$ cat src/rtl/param_single_port_ram.sv
// param_single_port_ram: parametrised single-port RAM with byte enables, clear sweep and optional lane parity (macro PARITY_SINGLE_PORT_RAM_EN)
module param_single_port_ram #(
  parameter int DATA_W   = 8,
  parameter int ADDR_W   = 3,
  parameter int DEPTH    = 2**ADDR_W,
  parameter int RDW_MODE = 0,
  parameter int OUT_REG  = 0
) (
  input  logic                  clk,
  input  logic                  rst,
  input  logic                  en,
  input  logic                  wr,
  input  logic [DATA_W/8-1:0]   be,
  input  logic [ADDR_W-1:0]     add,
  input  logic [DATA_W-1:0]     din,
`ifdef PARITY_SINGLE_PORT_RAM_EN
  input  logic                  par_inj,
  output logic                  par_err,
`endif
  output logic [DATA_W-1:0]     dout,
  output logic                  dout_valid,
  output logic                  busy
);
  localparam int NB = DATA_W/8;
  localparam logic [ADDR_W:0] DEPTH_L = (ADDR_W+1)'(DEPTH);
  localparam logic [ADDR_W-1:0] LAST = ADDR_W'(DEPTH-1);
  typedef enum logic {CLEAR, READY} state_t;
  state_t state_q, state_d;
  logic [ADDR_W-1:0] cnt_q, cnt_d;
  logic req_v_q, req_wr_q;
  logic [NB-1:0] req_be_q;
  logic [ADDR_W-1:0] req_add_q;
  logic [DATA_W-1:0] req_din_q;
  logic [DATA_W-1:0] mem_q [DEPTH];
  logic in_rng, mem_we;
  logic [DATA_W-1:0] old_w, new_w, ret_w;
  logic v1_q, v2_q;
  logic [DATA_W-1:0] d1_q, d2_q;
  assign busy = state_q == CLEAR;
  // Clear sweep visits every word once, then parks in READY until the next reset
  always_comb begin
    state_d = state_q;
    cnt_d = cnt_q;
    if (state_q == CLEAR) begin
      cnt_d = cnt_q + 1'b1;
      state_d = (cnt_q == LAST) ? READY : CLEAR;
    end
  end
  // Access stage: current word, byte-merged word and the word handed back to the master
  always_comb begin
    in_rng = {1'b0, req_add_q} < DEPTH_L;
    old_w = in_rng ? mem_q[req_add_q] : '0;
    new_w = old_w;
    for (int i = 0; i < NB; i++)
      if (req_be_q[i]) new_w[8*i +: 8] = req_din_q[8*i +: 8];
    ret_w = in_rng ? ((RDW_MODE != 0) ? new_w : old_w) : '0;
    mem_we = req_v_q & req_wr_q & in_rng;
  end
  // Storage: the sweep zeroes one word per cycle, afterwards byte-merged writes land here
  always_ff @(posedge clk) begin
    if (busy) mem_q[cnt_q] <= '0;
    else if (mem_we) mem_q[req_add_q] <= new_w;
  end
  // Control state, registered request and output pipeline; reset flushes anything in flight
  always_ff @(posedge clk or posedge rst) begin
    if (rst) begin
      state_q <= CLEAR;
      cnt_q <= '0;
      req_v_q <= 1'b0;
      req_wr_q <= 1'b0;
      req_be_q <= '0;
      req_add_q <= '0;
      req_din_q <= '0;
      v1_q <= 1'b0;
      v2_q <= 1'b0;
      d1_q <= '0;
      d2_q <= '0;
    end else begin
      state_q <= state_d;
      cnt_q <= cnt_d;
      req_v_q <= en & ~busy;
      req_wr_q <= wr;
      req_be_q <= be;
      req_add_q <= add;
      req_din_q <= din;
      v1_q <= req_v_q;
      v2_q <= v1_q;
      if (req_v_q) d1_q <= ret_w;
      if (v1_q) d2_q <= d1_q;
    end
  end
  assign dout = (OUT_REG != 0) ? d2_q : d1_q;
  assign dout_valid = (OUT_REG != 0) ? v2_q : v1_q;
`ifdef PARITY_SINGLE_PORT_RAM_EN
  logic req_inj_q, e1_q, e2_q;
  logic [NB-1:0] par_mem_q [DEPTH];
  logic [NB-1:0] old_p, new_p, ret_p, chk_p;
  // Lane parity follows the data merge; the returned word is re-checked against its stored parity
  always_comb begin
    old_p = in_rng ? par_mem_q[req_add_q] : '0;
    new_p = old_p;
    chk_p = '0;
    for (int i = 0; i < NB; i++) begin
      if (req_be_q[i]) new_p[i] = (^req_din_q[8*i +: 8]) ^ req_inj_q;
      chk_p[i] = ^ret_w[8*i +: 8];
    end
    ret_p = in_rng ? ((RDW_MODE != 0) ? new_p : old_p) : '0;
  end
  // Parity storage mirrors the data array, sweep stores zero parity
  always_ff @(posedge clk) begin
    if (busy) par_mem_q[cnt_q] <= '0;
    else if (mem_we) par_mem_q[req_add_q] <= new_p;
  end
  // Parity error travels the same pipeline as dout
  always_ff @(posedge clk or posedge rst) begin
    if (rst) begin
      req_inj_q <= 1'b0;
      e1_q <= 1'b0;
      e2_q <= 1'b0;
    end else begin
      req_inj_q <= par_inj;
      if (req_v_q) e1_q <= |(ret_p ^ chk_p);
      if (v1_q) e2_q <= e1_q;
    end
  end
  assign par_err = (OUT_REG != 0) ? e2_q : e1_q;
`endif
endmodule

$ cat config.mk
export PLATFORM = ihp-sg13g2
export DESIGN_NAME = param_single_port_ram
export DESIGN_NICKNAME = d
export VERILOG_FILES = /design/src/rtl/param_single_port_ram.sv
export SDC_FILE = /design/constraint.sdc
export NUM_CORES = 1
export LEC_CHECK = 0
export BUFFER_PORTS_ARGS = -buffer_cell sg13g2_buf_2
export CELL_PAD_IN_SITES_DETAIL_PLACEMENT = 1
export CELL_PAD_IN_SITES_GLOBAL_PLACEMENT = 2
export CORE_AREA = 20 20 166 198
export CTS_BUF_LIST = sg13g2_buf_16
export DETAILED_ROUTE_END_ITERATION = 12
export DIE_AREA = 0 0 186 218
export PLACE_DENSITY = 0.64
export SLEW_MARGIN = 30
export SYNTH_ARGS = -nofsm -noshare
export SYNTH_HDL_FRONTEND = slang
export SYNTH_SLANG_ARGS = --single-unit
$ cat constraint.sdc
create_clock -name clk -period 1.8 [get_ports clk]
set_clock_uncertainty 0.2 [all_clocks]
set_input_delay 0.09 -clock clk [delete_from_list [all_inputs] [get_ports clk]]
set_output_delay 0.09 -clock clk [all_outputs]
set_load 0.01 [all_outputs]
# --- Yosys cells after proc, flatten, opt, wreduce, memory -nomap -nowiden ---
# Memory sizes are Yosys's and may differ from the RTL's.
# Cells that the tools add are included.
word_totals:
  n_memories: 1
  mem_bits_rw: 64
  wordCells: 26
  input_bits: 16
  output_inout_bits: 10
  register_bits: 27
memory_table:
  columns: ["name", "depth", "word_bits", "read_ports", "rd_ports_with_merged_regs", "write_ports", "line_no", "source"]
  rows:
  - ["mem_q", 8, 8, 1, 0, 1, "34", "logic [DATA_W-1:0] mem_q [DEPTH];"]
op_classes:
  n_reduce_logical: 1
  n_addsub: 1
  bitwise: 3
  eq_ne: 1
  mux: 10
ops:
  columns: ["operator", "count"]
  rows:
  - ["$mux 8", 2]
  - ["$reduce_or 8->1", 1]
  - ["$mux 1", 7]
  - ["$add 3x1->3 const B", 1]
  - ["$eq 3x3->1 const B", 1]
  - ["$mux 3", 1]
  - ["$and 1x1->1", 2]
  - ["$not 1->1", 1]

# --- Logic depth before layout (Yosys ltp) ---
# Gate-level depths: netlist (run 1).
logic_depth:
  depth_word: 6
  mapped_depth: 8
  depth_no_buf: 5

# --- Worst setup path after synthesis (run 1) ---
# No wires, ideal clock.
synth_timing:
  kind: "register to register"
  startpoint: "reg req_v_q"
  endpoint: "mem mem_q[6][0]"
  n_path_buf: 1
  t_required_ps: 1478
  setup_ps: 122
  setup_slack_ps: 452
  period_less_slack_ps: 1348
  path_stages_with_launch: 7
  arrival_ps: 1026
  cell_sequence: "dfrbpq_1 > buf_16 > and3_2 > and2_2 > a22oi_1 > nor2_2 > mux2_1"
synth_between:
  elab_chain_len: 6
  elab_cells_between_ends: 8
  classes_between: "6 x mux; 1 x bitwise; 1 x reduce/logical"
synth_rtl:
  columns: ["item", "line_no", "source"]
  rows:
  - ["start: declaration", "30", "logic req_v_q, req_wr_q;"]
  - ["start signal: assignment", "81", "req_v_q <= en & ~busy;"]
  - ["$and 1x1->1 *", "57", "mem_we = req_v_q & req_wr_q & in_rng;"]
  - ["$mux 1 *", "62", "else if (mem_we) mem_q[req_add_q] <= new_w;"]
  - ["$mux 1 *", "61", "if (busy) mem_q[cnt_q] <= '0;"]
  - ["$mux 1 (implied by the code) *", "62", null]
  - ["$reduce_or 8->1 (no source line)", null, null]
  - ["$mux 8 (no source line) (tied with other cells)", null, null]
  - ["end: declaration", "34", null]
# Mark *: on every way between the ends. The rest lies on a longest branch, timed or not.

# --- Worst setup path after layout (run 1) ---
layout_timing:
  startpoint: "reg req_add_q[2]"
  endpoint: "mem mem_q[0][3]"
layout_between:
  elab_chain_len: 3
  elab_cells_between_ends: 4
  classes_between: "3 x mux; 1 x memory"
layout_rtl:
  columns: ["item", "line_no", "source"]
  rows:
  - ["start: declaration", "32", "logic [ADDR_W-1:0] req_add_q;"]
  - ["start signal: assignment", "72", "req_add_q <= '0;"]
  - ["start signal: assignment", "84", "req_add_q <= add;"]
  - ["$mem_v2 8x8", null, null]
  - ["$mux 8", "55", "if (req_be_q[i]) new_w[8*i +: 8] = req_din_q[8*i +: 8];"]
  - ["$mux 8 (no source line)", null, null]
# Several ways; a longest one is shown, not always the timed one.

==> metrics.yaml, run 1 <==
power:
  comb_power_share: 0.059
  clkPwrFrac: 0.381
  seqPwrFrac: 0.561
  p_int_w: 0.00445
  p_leak_nw: 1040
  p_sw_frac: 0.152
  switching_power_w: 0.000796
  power_density_nw_per_um2: 567
  ir_drop_uv: 13600
  power.total_w: 0.00524
route:
  drt-initial-drc-count: 62
  vias: 2422
  routed_wl_mm: 13.5
  wl_per_cell_um: 32.5
  wl_metal2_mm: 7.48
  route.detailed.drc: 0
  route.metal3.wl_mm: 5.87
  drtPass1Iterations: 4
  ant_nets: 0
  wl_metal4_um: 108
  viasPerCell: 5.85
critical_path:
  crit_path_start: "req_add_q[2]"
  r2r_end: "mem_q[0][3]"
  cp_data_required_time_ps: 1700
  cp-end-kind: "register"
  path_max_fanout: 8
  slowest_delay_ps: 280
  cp-start-kind: "register"
  reg2reg_depth: 6
  criticalPathCategory: "reg2reg"
  worstPathArrival_ps: 1490
  crit_chain: "buf_1 > mux2_1 > mux4_1 > nor2_2 > nor2_2 > mux2_1"
  r2r_start: "req_add_q[2]"
  reg2reg_slack_ps: 210
  crit_slowest_cell: "dfrbpq_1"
clocking:
  cts_resized: 0
  cts-root-buf: "buf_16"
  htreeDepth: 4
  clkTransAtPathRegs_ps: 20
  ctsHoldBuffers: 15
  cts_buffers: 17
  cts_num_sinks: 91
  worstSkewPairLatency_ps: 220
  cts_setup_buffers: 0
  cts_tree: "built"
  clockBufferDepth: 2
sta:
  period_needed_ps: 1590
  drv_fanout: 1
  finalSetupViolCount: 0
  slew_viol_final: 0
  relSlewSlack: 0.867
  rsz0062_at_grt: "no"
  worstMarginPinSlew_ps: 333
  hold_viol: 0
  max_freq_mhz: 628
  period_share: 0.885
  setup_tns_ps: 0
yosys:
  synth_cell_type_count: 27
  synth_area_leaders: "dfrbpq_1, mux2_1, mux4_1"
  syn-instance-count: 279
  yosys.area.top_type: "dfrbpq_1"
  yosys.area.top_type_share: 0.593
  yosysSeqAreaShare: 0.593
  synth_area_sq_um: 7520
  synth_top_flop_cell: "dfrbpq_1"
  yosys-top-cells-count: "mux2_1, dfrbpq_1, nor2_2, o21ai_1, mux4_1"
  yosysWarnings: 1
  synth_most_common_cell: "mux2_1"
  synth.avg_cell_area_sq_um: 26.9
  ys_ff_latch: 91
floorplanning:
  core_area_sq_um: 25300
  row_count: 46
  die_w_um: 186
  taps: 0
  dieArea_sq_um: 40500
  io_pins: 26
  start_util: 0.297
  die_h_um: 218
layout:
  syn_to_final_growth_pct: 23.1
  nets: 427
  drive_above_1_share: 0.181
  diodes: 0
  fillers: 1639
status:
  violations: "max-fanout violations"
  status: "finished, violations left"
place:
  dpl.hpwl_mm: 9.67
  gp_routability_congestion: 0.463
  portBuffers: 25
global_route:
  grt_max_degree: 17
  antenna_found_initial: 0
  gr-total-overflow: 0
  globalRouteTotalUtil: 0.0469
  grt_first_pass_wirelength_mm: 20.2
  grt_pass1_vias: 2740
hold_path:
  min_from: "dout[4]"
  hp-class: "reg2reg"
  hold_depth: 1
  min_to: "dout[4]"
flow_run:
  max-cap-violations: 0
==> worst max-delay path: cells and delay by family, from the launching register on <==
kind | cells | cell delay (ps)
flip-flops | 1 | 280
buffers and inverters | 1 | 260
multiplexers | 3 | 570
AND/OR/NAND/NOR | 2 | 160
==> metrics by stage <==
step	setup WS, ps	instances	area (sq um)	utilization	hold WS, ps
2_1_floorplan	452	342	7980	-	-77.8
3_3_place_gp	193	377	8210	0.325	-17.8
3_5_place_dp	201	377	8210	0.325	-18.5
4_1_cts	177	414	9250	0.366	111
5_1_grt	97.6	414	9250	0.366	109
6_report	208	414	9250	0.366	115
==> how the worst max path moves through the flow <==
stage / slack (ps) / endpoint
after global placement: 190 / mem_q[5][2]
after CTS: 180 / mem_q[0][3]
after detailed placement: 200 / mem_q[5][3]
final: 210 / mem_q[0][3]
after global routing: 100 / mem_q[5][2]
after floorplan: 450 / mem_q[6][0]
==> cells in the final DEF (no fill, tap or decap) <==
cell | Yosys | layout
and2_1 | 1 | 1
nand3b_1 | 1 | 1
buf_16 | 1 | 17
buf_1 | 4 | 16
xnor2_1 | 3 | 3
nor2b_2 | 2 | 2
a22oi_1 | 5 | 5
mux4_1 | 8 | 8
dfrbpq_1 | 91 | 91
inv_1 | 6 | 11
nand3_1 | 1 | 1
o21ai_1 | 10 | 10
or2_1 | 1 | 1
nor2_2 | 17 | 17
mux2_1 | 104 | 104
and3_2 | 1 | 1
tiehi | 1 | 64
nand2b_1 | 1 | 1
nor2_1 | 3 | 3
and2_2 | 1 | 1
dlygate4sd3_1 | 0 | 15
buf_8 | 6 | 5
nor2b_1 | 1 | 1
buf_4 | 4 | 2
a21oi_2 | 1 | 1
nand2_1 | 3 | 3
inv_2 | 1 | 1
buf_2 | 1 | 28
==> routing by layer <==
metal / up-vias / track usage / share of wire
Metal2: 1132 / 0.118 / 0.56
Metal4: 0 / 0 / 0.0080
Metal1: 1281 / - / -
Metal5: - / 0 / 0
Metal3: 9 / 0.0738 / 0.44
==> final cells by class <==
type	instances	area, sq um	area share
tie cells	64	464	0.0502
flip-flops and latches	91	4460	0.482
repair buffers	66	762	0.0824
clock inverters	5	27.2	0.00294
clock buffers	17	771	0.0833
inverters	7	39.9	0.00431
multi-input cells	164	2730	0.295
==> power by group through the flow <==
stage / clock [W] / combinational (W) / sequential [W]
after global placement: 0 / 0.000287 / 0.00296
final: 0.00200 / 0.000307 / 0.00294
after floorplan: 0 / 0.000224 / 0.00295
after CTS: 0.00204 / 0.000311 / 0.00294
after global routing: 0.00211 / 0.000335 / 0.00295
after detailed placement: 0 / 0.000288 / 0.00296
==> sequential cells by signal, indices dropped and copies added (netlist names) <==
name and count:
cnt_q 3, req_wr_q 1, mem_q 64, req_v_q 1, state_q 1, dout 8
req_add_q 3, req_be_q 1, req_din_q 8, dout_valid 1
==> cells by family after synthesis <==
family,share of synthesized area
AND/OR/NAND/NOR,0.0446
flip-flops,0.593
buffers and inverters,0.0430
AO/OA/AOI/OAI,0.0212
other,0.000965
XOR/XNOR,0.00579
multiplexers,0.292
No activity file was read; power rests on OpenSTA's default activity.
==> run 2, diff against run 1 <==
Settings changed: CORE_AREA 20 20 166 198 to 20 20 245 136, DIE_AREA 0 0 186 218 to 0 0 265 156.
==> metrics.yaml, run 2 (synthesis gave the netlist of run 1 again) <==
route:
  routed_wl_mm: 14.1
  drt-initial-drc-count: 67
  viasPerCell: 5.80
  vias: 2384
  drtPass1Iterations: 4
  wl_per_cell_um: 34.4
  route.detailed.drc: 0
  ant_nets: 0
clocking:
  cts_num_sinks: 91
  cts_tree: "built"
  clockBufferDepth: 2
  cts_setup_buffers: 0
  clkTransAtPathRegs_ps: 30
  worstSkewPairLatency_ps: 220
  cts_buffers: 17
  cts-root-buf: "buf_16"
  htreeDepth: 4
critical_path:
  worstPathArrival_ps: 1530
  cp_data_required_time_ps: 1700
  cp-start-kind: "register"
  reg2reg_slack_ps: 170
  path_max_fanout: 8
  cp-end-kind: "register"
  criticalPathCategory: "reg2reg"
layout:
  drive_above_1_share: 0.185
  regMostFlops: "mem_q"
  final_cell_mix: "mux2_1, dfrbpq_1, tiehi"
  final_common_cell: "mux2_1"
  postLayoutCellArea_sq_um: 9260
  syn_to_final_growth_pct: 23.1
  finish.utilization: 0.376
  nets: 424
  diodes: 0
  largest_reg_flops: 64
floorplanning:
  taps: 0
  start_util: 0.305
  core_area_sq_um: 24600
  io_pins: 26
  die_h_um: 156
  dieArea_sq_um: 41300
  row_count: 29
  die_w_um: 265
power:
  power.total_w: 0.00526
  power_density_nw_per_um2: 568
  ir_drop_uv: 8370
  p_sw_frac: 0.155
  clkPwrFrac: 0.382
  switching_power_w: 0.000815
  seqPwrFrac: 0.559
  p_leak_nw: 1000
  comb_power_share: 0.059
  p_int_w: 0.00445
sta:
  drv_fanout: 1
  period_share: 0.905
  setup_tns_ps: 0
  rsz0062_at_grt: "no"
  max_freq_mhz: 614
  finalSetupViolCount: 0
  period_needed_ps: 1630
  worstMarginPinSlew_ps: 311
  relSlewSlack: 0.876
  hold_viol: 0
  slew_viol_final: 0
place:
  portBuffers: 25
  dpl.hpwl_mm: 10.4
  postPlaceCellArea_sq_um: 8210
  gp_routability_congestion: 0.453
global_route:
  antenna_found_initial: 0
  grt_first_pass_wirelength_mm: 21.5
  grt_pass1_vias: 2805
  gr-total-overflow: 0
  globalRouteTotalUtil: 0.0486
  grt_max_degree: 17
hold_path:
  hp-class: "reg2reg"
status:
  status: "finished, violations left"
  violations: "max-fanout violations"
flow_run:
  max-cap-violations: 0
-- run 2: cell types whose count changed in the layout (fill, tap and decap cells not counted) --
cell / before / now
buf_8: 5 / 7
buf_4: 2 / 1
buf_1: 16 / 12
-- run 2: what timing repair did --
| action | in CTS | in global routing |
|---|---|---|
| hold buffers | 15 | 0 |
| gates resized for setup | 0 | 1 |
| endpoints found under the hold margin | 18 | 0 |
| endpoints found under the setup margin | 0 | 7 |
-- run 2: final timing paths --
kind,endpoint,depth (start not counted),from
setup / recovery,mem_q[2][0],6,req_add_q[2]
hold / removal,dout_valid,0,req_v_q
setup reg to reg,mem_q[2][0],6,req_add_q[2]
hold reg to reg,dout_valid,0,req_v_q
max in group asynchronous,dout[2],5,rst
min in group asynchronous,req_add_q[1],3,rst
-- run 2: final cells by class --
class                      count  area, sq um
fill                        1575        15400
sequential                    91         4460
multi-input combinational    164         2730
clock buffer                  17          771
timing repair buffer          63          766
tie                           64          464
inverter                       7         39.9
clock inverter                 5         27.2
-- run 2: worst max-delay path: stages (launching register included) --
cell and delay (ps):
dfrbpq_1 330, buf_2 230, mux2_1 150, mux4_1 210, nor2_2 50, nor2_2 190
mux2_1 150
-- run 2: through the flow --
step / worst slack, ps / hold slack [ps] / cells
final: 172 / 32.2 / 411
after global routing: 60.6 / 31.6 / 411
after CTS: 90.7 / 27.3 / 411
after detailed placement: 106 / -18.5 / 374
after global placement: 94.1 / -18.0 / 374
after floorplan: 452 / -77.8 / 342
-- run 2: metal layers --
metal | routed length (um) | vias to the layer above | GRT usage
Metal5 | 0 | - | 0
Metal1 | - | 1271 | -
Metal2 | 7350 | 1107 | 0.114
Metal3 | 6690 | 6 | 0.0839
Metal4 | 78 | 0 | 0
-- run 2: power groups by stage --
stage               clock network (W)  registers [W]  logic (W)
global placement                    0        0.00296   0.000287
global route                  0.00213        0.00295   0.000339
finish                        0.00201        0.00294   0.000309
floorplan                           0        0.00295   0.000224
detailed placement                  0        0.00296   0.000290
CTS                           0.00204        0.00294   0.000313
